**config.mk**
```make
export PLATFORM = asap7
export DESIGN_NAME = fifo_rd_adapter_flat
export DESIGN_NICKNAME = d
export VERILOG_FILES = /design/src/rtl/shared_pkg.sv /design/src/rtl/fifo_rd_adapter_if.sv /design/src/rtl/fifo_rd_skid_buf.sv /design/src/rtl/fifo_rd_adapter.sv /design/src/flat_wrapper.sv
export SDC_FILE = /design/constraint.sdc
export NUM_CORES = 1
export LEC_CHECK = 0
export ABC_CLOCK_PERIOD_IN_PS = 140
export BUFFER_PORTS_ARGS = -buffer_cell BUFx2_ASAP7_75t_R
export CORE_MARGIN = 3
export CORE_UTILIZATION = 30
export CORNER = BC
export DETAILED_ROUTE_END_ITERATION = 10
export PLACE_DENSITY = 0.58
export RECOVER_POWER = 100
export SKIP_LAST_GASP = 1
export SYNTH_ARGS = -nofsm -noshare
export SYNTH_HDL_FRONTEND = slang
export SYNTH_SLANG_ARGS = --single-unit
```
**constraint.sdc**
```tcl
# times in ps, capacitances in fF
create_clock -name clk -period 140 [get_ports clk]
set_input_delay 7 -clock clk [delete_from_list [all_inputs] [get_ports clk]]
set_output_delay 7 -clock clk [all_outputs]
set_load 2 [all_outputs]
```
**src/rtl/shared_pkg.sv**
```systemverilog
// Constants and the data word type shared by the FIFO and its read-side adapter.
package shared_pkg;

  localparam int FIFO_WIDTH    = 16;
  localparam int FIFO_DEPTH    = 16;
  localparam int BUF_DEPTH_DEF = 2;

  typedef logic [FIFO_WIDTH-1:0] fifo_word_t;

endpackage

```
**src/rtl/fifo_rd_adapter_if.sv**
```systemverilog
// Bundle of the FIFO read port and the downstream stream between FIFO, adapter and consumer.
interface fifo_rd_adapter_if #(
  parameter int FIFO_WIDTH = shared_pkg::FIFO_WIDTH
);

  logic                  fifo_empty;
  logic [FIFO_WIDTH-1:0] fifo_data_out;
  logic                  fifo_underflow;
  logic                  fifo_rd_en;

  // Stream: a word transfers on every clock edge where m_valid and m_ready are both 1.
  // Once m_valid is raised, m_valid and m_data hold until that transfer happens.
  logic [FIFO_WIDTH-1:0] m_data;
  logic                  m_valid;
  logic                  m_ready;

  modport master (
    input  fifo_empty, fifo_data_out, fifo_underflow, m_ready,
    output fifo_rd_en, m_data, m_valid
  );

  modport slave (
    output fifo_empty, fifo_data_out, fifo_underflow, m_ready,
    input  fifo_rd_en, m_data, m_valid
  );

endinterface

```
**src/rtl/fifo_rd_skid_buf.sv**
```systemverilog
// Small circular skid buffer: push/pop pointers with wrap, an entry count and a synchronous flush.
module fifo_rd_skid_buf #(
  parameter int WIDTH = 16,
  parameter int DEPTH = 2,
  localparam int CNT_W = $clog2(DEPTH + 1),
  localparam int PTR_W = (DEPTH > 1) ? $clog2(DEPTH) : 1
) (
  input  logic             clk,
  input  logic             rst_n,
  input  logic             push,
  input  logic [WIDTH-1:0] push_data,
  input  logic             pop,
  input  logic             flush,
  output logic [WIDTH-1:0] rd_data,
  output logic [CNT_W-1:0] count
);

  logic [WIDTH-1:0] mem [DEPTH];
  logic [PTR_W-1:0] rd_ptr;
  logic [PTR_W-1:0] wr_ptr;

  function automatic logic [PTR_W-1:0] next_ptr(input logic [PTR_W-1:0] p);
    return (p == PTR_W'(DEPTH - 1)) ? '0 : p + 1'b1;
  endfunction

  always_ff @(posedge clk) begin
    if (push) mem[wr_ptr] <= push_data;
  end

  always_ff @(posedge clk or negedge rst_n) begin
    if (!rst_n) begin
      rd_ptr <= '0;
      wr_ptr <= '0;
      count  <= '0;
    end else if (flush) begin
      rd_ptr <= '0;
      wr_ptr <= '0;
      count  <= '0;
    end else begin
      if (push) wr_ptr <= next_ptr(wr_ptr);
      if (pop)  rd_ptr <= next_ptr(rd_ptr);
      // A simultaneous push and pop leaves the count unchanged, even when full.
      case ({push, pop})
        2'b10:   count <= count + 1'b1;
        2'b01:   count <= count - 1'b1;
        default: count <= count;
      endcase
    end
  end

  assign rd_data = mem[rd_ptr];

endmodule

```
**src/rtl/fifo_rd_adapter.sv**
```systemverilog
// Read-side adapter: issues FIFO reads, absorbs the one-cycle read latency and re-presents words as a stream.
// Optional counters beat_cnt/stall_cnt are built when FIFO_RD_ADAPTER_STATS_EN is defined.
module fifo_rd_adapter
  import shared_pkg::*;
#(
  parameter int FIFO_WIDTH = shared_pkg::FIFO_WIDTH,
  parameter int BUF_DEPTH  = BUF_DEPTH_DEF,
  localparam int CNT_W = $clog2(BUF_DEPTH + 1)
) (
  input  logic                clk,
  input  logic                rst_n,
  input  logic                flush,
  fifo_rd_adapter_if.master   bus,
  output logic [CNT_W-1:0]    occupancy,
  output logic                err_underflow
`ifdef FIFO_RD_ADAPTER_STATS_EN
  ,
  output logic [31:0]         beat_cnt,
  output logic [31:0]         stall_cnt
`endif
);

  localparam int LVL_W = CNT_W + 1;

  logic                  inflight;
  logic                  pop;
  logic                  push;
  logic                  m_valid;
  logic [CNT_W-1:0]      count;
  logic [LVL_W-1:0]      level;
  logic [FIFO_WIDTH-1:0] rd_data;

  assign m_valid = (count != '0);
  assign pop     = m_valid & bus.m_ready;
  assign push    = inflight & ~flush;

  // Slots already committed once this cycle's pop leaves; m_ready reaches fifo_rd_en combinationally.
  assign level = LVL_W'(count) + LVL_W'(inflight) - LVL_W'(pop);

  assign bus.fifo_rd_en = ~bus.fifo_empty & ~flush & (level < LVL_W'(BUF_DEPTH));
  assign bus.m_valid    = m_valid;
  assign bus.m_data     = rd_data;
  assign occupancy      = count;

  fifo_rd_skid_buf #(
    .WIDTH (FIFO_WIDTH),
    .DEPTH (BUF_DEPTH)
  ) u_skid (
    .clk       (clk),
    .rst_n     (rst_n),
    .push      (push),
    .push_data (bus.fifo_data_out),
    .pop       (pop),
    .flush     (flush),
    .rd_data   (rd_data),
    .count     (count)
  );

  always_ff @(posedge clk or negedge rst_n) begin
    if (!rst_n) begin
      inflight      <= 1'b0;
      err_underflow <= 1'b0;
    end else begin
      inflight <= bus.fifo_rd_en;
      if (inflight && bus.fifo_underflow) err_underflow <= 1'b1;
    end
  end

`ifdef FIFO_RD_ADAPTER_STATS_EN
  always_ff @(posedge clk or negedge rst_n) begin
    if (!rst_n) begin
      beat_cnt  <= '0;
      stall_cnt <= '0;
    end else begin
      if (pop && (beat_cnt != '1)) beat_cnt <= beat_cnt + 32'd1;
      if (m_valid && !bus.m_ready && (stall_cnt != '1)) stall_cnt <= stall_cnt + 32'd1;
    end
  end
`endif

endmodule

```
**src/flat_wrapper.sv**
```systemverilog
// flat-port wrapper written by rule: the top's interface ports become plain ports
module fifo_rd_adapter_flat import shared_pkg::*;
#(
  parameter int FIFO_WIDTH = shared_pkg::FIFO_WIDTH,
  parameter int BUF_DEPTH  = BUF_DEPTH_DEF,
  localparam int CNT_W = $clog2(BUF_DEPTH + 1)
)
  (clk, rst_n, flush, occupancy, err_underflow, bus_fifo_empty, bus_fifo_data_out, bus_fifo_underflow, bus_m_ready, bus_fifo_rd_en, bus_m_data, bus_m_valid);
  fifo_rd_adapter_if #(.FIFO_WIDTH(FIFO_WIDTH)) bus_i ();
  input  logic clk;
  input  logic rst_n;
  input  logic flush;
  output logic [CNT_W-1:0] occupancy;
  output logic err_underflow;
  input wire logic [$bits(bus_i.fifo_empty)-1:0] bus_fifo_empty;
  input wire logic [$bits(bus_i.fifo_data_out)-1:0] bus_fifo_data_out;
  input wire logic [$bits(bus_i.fifo_underflow)-1:0] bus_fifo_underflow;
  input wire logic [$bits(bus_i.m_ready)-1:0] bus_m_ready;
  output wire logic [$bits(bus_i.fifo_rd_en)-1:0] bus_fifo_rd_en;
  output wire logic [$bits(bus_i.m_data)-1:0] bus_m_data;
  output wire logic [$bits(bus_i.m_valid)-1:0] bus_m_valid;
  assign bus_i.fifo_empty = bus_fifo_empty;
  assign bus_i.fifo_data_out = bus_fifo_data_out;
  assign bus_i.fifo_underflow = bus_fifo_underflow;
  assign bus_i.m_ready = bus_m_ready;
  assign bus_fifo_rd_en = bus_i.fifo_rd_en;
  assign bus_m_data = bus_i.m_data;
  assign bus_m_valid = bus_i.m_valid;
  fifo_rd_adapter #(.FIFO_WIDTH(FIFO_WIDTH), .BUF_DEPTH(BUF_DEPTH)) u_core (.clk(clk), .rst_n(rst_n), .flush(flush), .bus(bus_i), .occupancy(occupancy), .err_underflow(err_underflow));
endmodule
```
Word level (Yosys, flattened, before mapping). Memories as Yosys holds them, arrays and structs flattened. Cells that the tools add are included. Widths: inputs -> output; s select.

Reductions and logical operators: 5. Bitwise logic cells: 6. Equality and inequality tests: 2. Muxes and demuxes: 10. Order comparisons: 1. $add $sub $neg: 6.

Operators by type and width (number): $mux 1 (8); $reduce_bool 2->1 (3); $and 1x1->1 (4); $pmux 2 s2 (1); $add 2x1->3 (1); $lt 3x2->1 const B (1); $reduce_bool 3->1 (1); $sub 3x1->3 (1); $add 1x1->1 const B (2); $add 2x1->2 const B (1); $eq 2x1->1 const B (1); $eq 2x2->1 const B (1); $mux 2 (1); $not 1->1 (2); $sub 2x1->2 const B (1); $logic_and 1x1->1 (1).

Bits in writable memories: 32. Bits in registers: 6. Output and inout bits: 21. Memories: 1. Word-level logic and storage cells: 36. Input bits: 22.

Memory list: u_core.u_skid.mem (depth 2, bits a word 16, rd ports 1, clocked after memory_dff 0, wr ports 1, line fifo_rd_skid_buf.sv:18) `logic [WIDTH-1:0] mem [DEPTH];`.

Depth between registers and ports, before layout. Gate-level depths: netlist of run 1.

Depth in word-level cells: 5. Gate-level depth with buffers: 5. Mapped depth without buffers: 3.

Cells and area by module. From an unflattened synthesis of run 1, not the netlist that was laid out.

Cells, all modules: 193. Area, all modules: 25.311 µm².

By module, submodules not included: fifo_rd_skid_buf (sequential area each 10.848 µm², area an instance 23.590 µm², cells an instance 179, times used 1); fifo_rd_adapter (sequential area each 0.758 µm², area an instance 1.720 µm², cells an instance 14, times used 1).

Worst setup path after synthesis of run 1. OpenSTA, ideal clock, no wires.

Kind: register -> register. Start point: register u_core.inflight. End point: memory u_core.u_skid.mem[1][10]. Setup time: 15.0 ps. Path buffers: 1. Path slack: -15.7 ps. Data required time: 125.0 ps. Arrival time: 140.6 ps. Stages on the path, launching flop included: 5. Period minus slack after synthesis: 155.7 ps. Path through: DFFASRHQNx1 > OR3x2 > BUFx6f > NAND2x1 > OA21x2.

Cells in the longest elaborated chain, start to end: 3.

Ends and longest elaborated chain: start, declared (line fifo_rd_adapter.sv:25) `logic inflight;`; start signal, assigned (line fifo_rd_adapter.sv:64) `inflight <= bus.fifo_rd_en;`; $and 1x1->1 (line fifo_rd_adapter.sv:35) `assign push = inflight & ~flush;`; $mux 1 (line fifo_rd_skid_buf.sv:27) `if (push) mem[wr_ptr] <= push_data;`; $mux 1 (not written as such) (line fifo_rd_skid_buf.sv:27); end, declared (line fifo_rd_skid_buf.sv:18).

Every way passes these cells.

Worst setup path after layout of run 1.
Start point: register u_core.u_skid.count[0]. End point: output bus_fifo_rd_en.

Cells in the longest elaborated chain, start to end: 5. Elaborated cells on any way between the ends: 6. Those cells by class: add/sub (2); order compare (1); bitwise (2); reduce/logical (1).

Ends and longest elaborated chain: start, declared (line fifo_rd_skid_buf.sv:15) `output logic [CNT_W-1:0] count`; start signal, assigned (line fifo_rd_skid_buf.sv:44) `2'b10: count <= count + 1'b1;`; start signal, assigned (line fifo_rd_skid_buf.sv:45) `2'b01: count <= count - 1'b1;`; start signal, assigned (line fifo_rd_skid_buf.sv:46) `default: count <= count;`; parallel branches: the longest is 2 deep, another holds $add 2x1->3; $sub 3x1->3 * (line fifo_rd_adapter.sv:38) `assign level = LVL_W'(count) + LVL_W'(inflight) - LVL_W'(pop);`; $lt 3x2->1 * (line fifo_rd_adapter.sv:40) `assign bus.fifo_rd_en = ~bus.fifo_empty & ~flush & (level < LVL_W'(BUF_DEPTH));`; $and 1x1->1 * (line fifo_rd_adapter.sv:40); end, declared (line flat_wrapper.sv:19) `output wire logic [$bits(bus_i.fifo_rd_en)-1:0] bus_fifo_rd_en;`.

Mark *: on every way between the ends.

==> run summary, run 1 <==
Ports: 43
skew final: 3.37 ps
fin nets: 323
Placeable Area: 77.9 um2
min-delay worst type: input port to flip-flop
CP Launch Type: flip-flop
CTS clk-pin slew, worst paths: 26 ps
via count: 1979
WL final: 615 um
GP Congestion: 0.522
flop and latch count out of synthesis: 38
Skew-Pair Late Insertion Delay: 38 ps
CP required: 133 ps
Max Slew Vio Count: 0
ys async rst share: 15.8%
sequential share of the synthesized area: 46.8%
vias in the first global route: 1894
initial cell density of the core: 31.8%
Top FF cell, synth: DFFHQNx1
final setup fails: 19
M4 Routed Length: 78 um
remaining routing DRC violations: 0
drt initial violations: 28
H-tree Lvls: 2
Yosys cell types: 22
Final min period: 170 ps
Sink Count: 38
RSZ-0062 raised after global routing: true
router iterations before antenna repair: 3
commonest non-fill, non-tap cell in the layout: BUFx2
placed wire-length estimate: 426 um
CTS Buf Count: 5
clk root buf: BUFx2
final setup margin: -30.0 ps
synthesized instance count: 191
Site Rows: 32
final hold violations: 0
share of cells above drive strength 1: 53.8%
Fmax: 5880 MHz
Pwr Density: 34100 nW/um2
post-route ant nets: 0
M2 wire length: 261 um
Slew @ Worst Pin: 47.3 ps
# fillers: 429
Min Hold Slack: 0.853 ps
TritonCTS clock tree: done
area delta synth->final: 44.2%
Crit Path Category: flip-flop to output port
height of the chip: 15.1 um
relative slew slack: 85.2%
failing checks: negative setup slack
M3 WL post-DR: 243 um
die area: 228 um2
first-pass GRT wire length: 934 um
maximum number of pins on one net before global-route repair: 19
die width: 15.1 um
syn_area_per_cell: 0.130 um2
grt ovf: 0
status: finished with violations
Synth Cell Area: 24.8 um2
Max-Cap Viols: 0
post-DR wirelength/cell: 1.68 um
Final Cycle Share: 121%
worst-case clock buffer depth: 2
setup_tns: -474 ps
fin cells: 365
Syn. warnings: 1
Worst setup EP type: output port
IO buf count: 42
Placed Cells: 305
VDD IR max: 7100 uV
n_diodes: 0
worst path arrival time: 163 ps
commonest cells after routing, fill and taps aside: 74 x BUFx2, 34 x NAND2x1, 33 x OA21x2
Total Routing Usage GR: 3.20%
Leakage: 0.0224 uW
drt via density: 5.42
Worst Path Max Fanout: 4
==> flip-flops by register name, indices dropped and copies added (netlist names) <==
signal,flops
u_core.u_skid.count,2
u_core.inflight,1
u_core.err_underflow,1
u_core.u_skid.wr_ptr,1
u_core.u_skid.mem,32
u_core.u_skid.rd_ptr,1
==> metrics by stage <==
stage / utilization (%) / total power, uW / area, um2 / setup WS [ps]
detailed placement: 39.2 / 978 / 30.5 / 1.41
finish: 45.9 / 1220 / 35.8 / -30.0
global route: 45.9 / 1260 / 35.8 / -36.5
floorplan: - / 882 / 25.2 / -13.2
global placement: 39.2 / 976 / 30.5 / 1.57
CTS: 44.6 / 1210 / 34.7 / -30.6
==> area by class of cell <==
cell class | count | area (um2) | share of cell area (%)
clock buffer | 6 | 0.481 | 1.35
clock inverter | 1 | 0.0729 | 0.204
inverter | 23 | 1.05 | 2.94
multi-input combinational | 119 | 11.4 | 31.8
sequential | 38 | 11.6 | 32.5
tap | 64 | 1.87 | 5.22
tie | 6 | 0.262 | 0.734
timing repair buffer | 108 | 9.05 | 25.3
==> what timing repair did <==
action                     4_1_cts  5_1_grt
setup buffers                    5        2
hold endpoints to repair        43        1
pin swaps                        3        4
hold buffers                    42        1
gates resized for setup          8       23
setup endpoints to repair       19       37
gates cloned                     1        3
==> worst max-delay path, cell delays in order, from the launching register on <==
cell,delay (ps)
DFFASRHQNx1,52
OR2x2,23
AO22x2,20
AND3x1,14
BUFx3,15
==> logic make-up (layout without fill, tap and decap cells) <==
group,after synthesis,count (layout),share of synthesized area [%]
flops,38,38,46.8
xor+xnor,1,1,0.647
buf+inv,34,138,8.29
simple gates,61,62,21.9
compound gates,56,56,22.2
other cells,1,6,0.176
==> per-layer routing <==
metal,share of wire [%],global-route usage (%),vias to the layer above
M7,0,0,-
M6,0,0,0
M5,5.4,1.37,0
M4,13,2.53,21
M3,40,5.02,81
M2,42,6.96,1047
M1,-,-,830
==> final timing paths <==
path,from,endpoint,slack [ps],cells past startpoint
hold reg to reg,u_core.u_skid.mem[0][0]$_DFFE_PP_,u_core.u_skid.mem[0][0]$_DFFE_PP_,46,2
hold / removal,bus_fifo_data_out[10],u_core.u_skid.mem[0][10]$_DFFE_PP_,0.9,4
max in group asynchronous,rst_n,u_core.inflight$_DFF_PN0_,119,5
min in group asynchronous,rst_n,u_core.u_skid.wr_ptr$_DFFE_PN0P_,6,5
setup / recovery,u_core.u_skid.count[0]$_DFFE_PN0P_,bus_fifo_rd_en,-30,4
setup reg to reg,u_core.u_skid.count[1]$_DFFE_PN0P_,u_core.u_skid.rd_ptr$_DFFE_PN0P_,-3,5
==> cells in the mapped netlist (all sizes together) (2+ instances only) <==
library cell,number,area share [%]
DFFASRHQN,6,9.2
BUF,11,4.2
AND2,2,0.71
INV,23,4.1
AND3,18,6.3
AO21,19,6.7
OA21,33,14
NOR2,2,0.94
NAND2,36,13
DFFHQN,32,38
==> power by group <==
group          switching, uW  internal (uW)
registers               59.5            542
logic                    162            249
clock network            137           69.5
Note: power is estimated with default switching activity, not from simulation.
==> run 2: changes to the inputs <==
--- a/config.mk
+++ b/config.mk
@@ -13,6 +13,7 @@
 export DETAILED_ROUTE_END_ITERATION = 10
 export PLACE_DENSITY = 0.58
 export RECOVER_POWER = 100
+export SKIP_CTS_REPAIR_TIMING = 1
 export SKIP_LAST_GASP = 1
 export SYNTH_ARGS = -nofsm -noshare
 export SYNTH_HDL_FRONTEND = slang
==> run summary, run 2 (synthesized netlist as in run 1, its figures left out) <==
worst path arrival time: 167 ps (+4 ps)
Max-Cap Viols: 0 (unchanged)
CP Buf/Inv Count: 1 (unchanged)
delay-heaviest family, CP: flip-flops
post-route ant nets: 0 (unchanged)
number of flip-flops in the largest register: 32 (unchanged)
VDD IR max: 7090 uV (about the same)
setup_tns: -558 ps (-83.6 ps)
Fmax: 5760 MHz (-2.2%)
reg2reg end: u_core.u_skid.rd_ptr$_DFFE_PN0P_
Ports: 43 (unchanged)
Clk pwr share: 16.9% (about the same)
WHS Endpoint: u_core.u_skid.mem[0][15]$_DFFE_PP_
skew final: 3.02 ps (-0.357 ps)
net switching power: 359 uW (about the same)
via count: 1971 (-0.40%)
relative slew slack: 85.3% (+0.12 points)
Flop pwr share: 49.9% (+0.5 points)
maximum number of pins on one net before global-route repair: 21 (+2)
failing checks: negative setup slack
sw frac: 29.6% (+0.19 points)
Power Total: 1210 uW (-0.59%)
grt ovf: 0 (unchanged)
H-tree Lvls: 2 (unchanged)
biggest registers after layout: u_core.u_skid.mem (32), u_core.u_skid.count (2)
post-route cell area: 35.4 um2 (-0.98%)
Max Slew Vio Count: 0 (unchanged)
commonest non-fill, non-tap cell in the layout: BUFx2
Site Rows: 32 (unchanged)
remaining routing DRC violations: 0 (unchanged)
first-pass GRT wire length: 845 um (-9.5%)
CP Launch Type: flip-flop
min-delay worst type: input port to flip-flop
drt initial violations: 19 (-32%)
CTS Buf Count: 5 (unchanged)
final setup margin: -33.8 ps (-3.80 ps)
height of the chip: 15.1 um (unchanged)
worst reg2reg path startpoint: u_core.u_skid.count[0]$_DFFE_PN0P_
die area: 228 um2 (unchanged)
fin nets: 320 (-0.93%)
IO buf count: 42 (unchanged)
router iterations before antenna repair: 2 (-1)
Total Routing Usage GR: 2.92% (-0.28 points)
Combinational Power Share: 33.2% (-0.5 points)
placed cell areas: 30.5 um2 (unchanged)
RSZ-0062 raised after global routing: true
Crit Path Category: flip-flop to output port
clk root buf: BUFx2
Final min period: 174 ps (+3.80 ps)
Worst setup EP type: output port
drt via density: 5.44 (+0.42%)
Leakage: 0.0219 uW (-2.2%)
TritonCTS clock tree: done
P_int: 853 uW (-0.87%)
die width: 15.1 um (unchanged)
Placeable Area: 77.9 um2 (unchanged)
Slew @ Worst Pin: 46.9 ps (-0.392 ps)
share of cells above drive strength 1: 54.0% (+0.21 points)
placed wire-length estimate: 426 um (unchanged)
post-DR wirelength/cell: 1.70 um (+1.2%)
Sink Count: 38 (unchanged)
initial cell density of the core: 31.8% (unchanged)
Top reg by flops: u_core.u_skid.mem
Hold Crit Depth: 4 (unchanged)
final hold violations: 0 (unchanged)
area delta synth->final: 42.8%
GP Congestion: 0.522 (unchanged)
n_diodes: 0 (unchanged)
WL final: 617 um (+0.33%)
Critical Path Max Stage Delay: 55 ps (+2 ps)
setup slack, reg-to-reg: -5 ps (-2 ps)
Worst Reg-to-Reg Cells: 5 (unchanged)
CP required: 133 ps (about the same)
Final Cycle Share: 124% (+2.7 points)
final core occ: 45.5% (-0.45 points)
commonest cells after routing, fill and taps aside: 82 x BUFx2, 33 x OA21x2, 32 x NAND2x1, 32 x DFFHQNx1, 20 x INVx1
# fillers: 428 (-0.23%)
Min Hold Slack: 1.01 ps (+0.154 ps)
final setup fails: 36 (+17)
Crit-path slowest cell: DFFASRHQNx1
Skew-Pair Late Insertion Delay: 38 ps (about the same)
worst-case clock buffer depth: 2 (unchanged)
Pwr Density: 34200 nW/um2 (+0.39%)
worst path cell trace: OR2x2, AO22x2, AND3x1, BUFx3
vias in the first global route: 1632 (-14%)
worst min-delay path startpoint: bus_fifo_data_out[15]
CTS clk-pin slew, worst paths: 26 ps (about the same)
Worst Path Max Fanout: 5 (+1)
status: finished with violations
## run 2: worst min-delay path: cells and delay by family
kind	cells	cell delay, ps
buffers and inverters	2	23
AND/OR/NAND/NOR	1	11
AO/OA/AOI/OAI	1	12
## run 2: final cells by class
class / count / area, um2 / area share, %
clock inverter: 1 / 0.0729 / 0.206
inverter: 23 / 1.05 / 2.96
clock buffer: 6 / 0.481 / 1.36
timing repair buffer: 105 / 8.59 / 24.2
multi-input combinational: 119 / 11.5 / 32.4
tie: 6 / 0.262 / 0.741
sequential: 38 / 11.6 / 32.8
tap: 64 / 1.87 / 5.27
## run 2: routing by layer
| metal | part of all wire, % | up-vias | wire (um) | global-route usage, % |
|---|---|---|---|---|
| M3 | 39 | 79 | 242 | 4.33 |
| M5 | 5.3 | 0 | 33 | 1.40 |
| M1 | - | 824 | - | - |
| M6 | 0 | 0 | 0 | 0 |
| M2 | 42 | 1045 | 262 | 6.42 |
| M4 | 13 | 23 | 78 | 2.43 |
| M7 | 0 | - | 0 | 0 |
## run 2: stage by stage
stage / worst slack, ps / std cells
CTS: -41.8 / 312
finish: -33.8 / 362
global route: -39.1 / 362
detailed placement: 1.41 / 305
global placement: 1.57 / 305
floorplan: -13.2 / 196
## run 2: power groups by stage
| stage | combinational, uW | sequential (uW) | clock [uW] |
|---|---|---|---|
| global placement | 361 | 616 | 0 |
| finish | 402 | 605 | 205 |
| CTS | 363 | 601 | 209 |
| detailed placement | 361 | 616 | 0 |
| floorplan | 268 | 614 | 0 |
| global route | 425 | 610 | 220 |
## run 2: how the worst max path moves through the flow
stage / startpoint / endpoint / slack [ps] / cells past startpoint
floorplan: u_core.inflight$_DFF_PN0_ / u_core.u_skid.mem[1][10]$_DFFE_PP_ / -13 / 4
global placement: u_core.u_skid.wr_ptr$_DFFE_PN0P_ / u_core.u_skid.mem[0][0]$_DFFE_PP_ / 2 / 3
detailed placement: u_core.u_skid.wr_ptr$_DFFE_PN0P_ / u_core.u_skid.mem[0][0]$_DFFE_PP_ / 1 / 3
CTS: u_core.u_skid.count[0]$_DFFE_PN0P_ / bus_fifo_rd_en / -42 / 4
global route: u_core.u_skid.count[0]$_DFFE_PN0P_ / bus_fifo_rd_en / -39 / 4
finish: u_core.u_skid.count[0]$_DFFE_PN0P_ / bus_fifo_rd_en / -34 / 4
==> run 3: changes to the inputs <==
--- a/config.mk
+++ b/config.mk
@@ -11,6 +11,7 @@
 export CORE_UTILIZATION = 30
 export CORNER = BC
 export DETAILED_ROUTE_END_ITERATION = 10
+export GPL_TIMING_DRIVEN = 0
 export PLACE_DENSITY = 0.58
 export RECOVER_POWER = 100
 export SKIP_CTS_REPAIR_TIMING = 1
==> run summary, run 3 (synthesized netlist as in run 1, its figures left out) <==
Sink Count: 38 (unchanged)
H-tree Lvls: 2 (unchanged)
Final min period: 176 ps (+2.46 ps)
relative slew slack: 88.2% (+2.8 points)
commonest non-fill, non-tap cell in the layout: BUFx2
router iterations before antenna repair: 2 (unchanged)
n_diodes: 0 (unchanged)
Final Cycle Share: 126% (+1.8 points)
Sequential Area: 11.6 um2 (unchanged)
WL final: 643 um (+4.2%)
CP Buf/Inv Count: 1 (unchanged)
RSZ-0062 raised after global routing: true
Crit Path Category: flip-flop to output port
height of the chip: 15.1 um (unchanged)
final hold violations: 0 (unchanged)
die area: 228 um2 (unchanged)
CP startpoint: u_core.u_skid.count[0]$_DFFE_PN0P_
post-DR wirelength/cell: 1.71 um (about the same)
IO buf count: 42 (unchanged)
drt via density: 5.28 (-3.1%)
Skew-Pair Late Insertion Delay: 39 ps (about the same)
number of flip-flops in the largest register: 32 (unchanged)
area delta synth->final: 52.6%
VDD IR max: 6920 uV (-2.5%)
Worst Reg-to-Reg Cells: 5 (unchanged)
CTS clk-pin slew, worst paths: 27 ps (about the same)
skew final: 3.26 ps (+0.241 ps)
Max Slew Vio Count: 0 (unchanged)
Total Routing Usage GR: 3.07% (+0.15 points)
Top reg by flops: u_core.u_skid.mem
final setup fails: 49 (+36%)
failing checks: negative setup slack
# fillers: 431 (+0.70%)
GP Congestion: 0.523 (about the same)
initial cell density of the core: 31.8% (unchanged)
Leakage: 0.0255 uW (+16%)
worst path arrival time: 169 ps (+2 ps)
setup slack, reg-to-reg: -15 ps (-9 ps)
via count: 1990 (+0.96%)
vias in the first global route: 1655 (+1.4%)
fin nets: 334 (+4.4%)
Fmax: 5670 MHz (-1.4%)
Placeable Area: 77.9 um2 (unchanged)
Critical Path Max Stage Delay: 55 ps (about the same)
critical path depth: 4 (unchanged)
CTS Buf Count: 5 (unchanged)
commonest cells after routing, fill and taps aside: 80 x BUFx2, 33 x OA21x2, 32 x DFFHQNx1
Setup WS pre-CTS: -21.4 ps (-22.8 ps)
first-pass GRT wire length: 859 um (+1.7%)
Site Rows: 32 (unchanged)
reg2reg end: u_core.u_skid.mem[0][9]$_DFFE_PP_
min-delay worst type: input port to asynchronous set/reset pin
CP Launch Type: flip-flop
worst path cell trace: OR2x2, AO22x2, AND3x1, BUFx3
delay-heaviest family, CP: flip-flops
grt ovf: 0 (unchanged)
placed wire-length estimate: 437 um (+2.6%)
TritonCTS clock tree: done
Slew @ Worst Pin: 37.8 ps (-9.11 ps)
die width: 15.1 um (unchanged)
Worst Path Max Fanout: 5 (unchanged)
Worst setup EP type: output port
Crit-path slowest cell: DFFASRHQNx1
worst-case clock buffer depth: 2 (unchanged)
clk root buf: BUFx2
worst reg2reg path startpoint: u_core.inflight$_DFF_PN0_
Pwr Density: 33900 nW/um2 (-0.95%)
Worst Setup EP: bus_fifo_rd_en
Min Hold Slack: 3.59 ps (+2.58 ps)
CP required: 133 ps (about the same)
maximum number of pins on one net before global-route repair: 13 (-38%)
share of cells above drive strength 1: 60.4% (+6.4 points)
drt initial violations: 39 (+20)
post-route ant nets: 0 (unchanged)
status: finished with violations
setup_tns: -937 ps (-380 ps)
Max-Cap Viols: 0 (unchanged)
final setup margin: -36.2 ps (-2.46 ps)
Power Total: 1280 uW (+5.8%)
Ports: 43 (unchanged)
biggest registers after layout: u_core.u_skid.mem (32), u_core.u_skid.count (2)
remaining routing DRC violations: 0 (unchanged)
area of the multi-input gates: 12.2 um2 (+6.3%)
## run 3: cell types whose count changed in the layout (fill, tap and decap cells not counted), moves of 3 or more
cell	before	now
INVx2	3	0
BUFx6f	9	14
BUFx3	19	31
NAND2x1	32	17
NAND2x2	5	19
## run 3: worst min-delay path by stage
stage,startpoint,depth (start not counted),to
detailed placement,rst_n,1,u_core.err_underflow$_DFFE_PN0P_
floorplan,rst_n,0,u_core.err_underflow$_DFFE_PN0P_
CTS,rst_n,1,u_core.err_underflow$_DFFE_PN0P_
global route,bus_fifo_empty,5,u_core.inflight$_DFF_PN0_
global placement,rst_n,1,u_core.err_underflow$_DFFE_PN0P_
finish,rst_n,5,u_core.err_underflow$_DFFE_PN0P_
## run 3: worst min-delay path, cell delays in order
cell   delay [ps]
BUFx2          10
BUFx2          11
BUFx2          11
BUFx2          11
BUFx2          18
## run 3: per-layer routing
layer  up-vias  global-route usage (%)  wire length (um)
M6           0                       0                 0
M2        1028                    6.34               252
M5           0                    1.31                20
M1         852                       -                 -
M4          21                    2.81                88
M3          89                    4.84               282
M7           -                       0                 0
## run 3: layout make-up
class                           instances  share of cell area [%]
Buffer                                 11                    3.74
Multi-Input combinational cell        118                    32.3
Timing Repair Buffer                  109                    23.3
Clock buffer                            6                    1.27
Sequential cell                        38                    30.7
Tap cell                               64                    4.93
Clock inverter                          2                   0.385
Inverter                               23                    2.74
Tie cell                                6                   0.694
## run 3: power by group
| group | switching [uW] | total (uW) | internal (uW) |
|---|---|---|---|
| Clock | 145 | 219 | 73.5 |
| Sequential | 80.9 | 624 | 543 |
| Combinational | 165 | 440 | 276 |
## run 3: per-stage QoR
stage | cell area (um2) | utilization [%] | instances
after floorplan | 25.2 | - | 196
after global placement | 30.1 | 38.6 | 302
after detailed placement | 30.1 | 38.6 | 302
after CTS | 30.7 | 39.4 | 310
after global routing | 37.8 | 48.6 | 377
final | 37.8 | 48.6 | 377
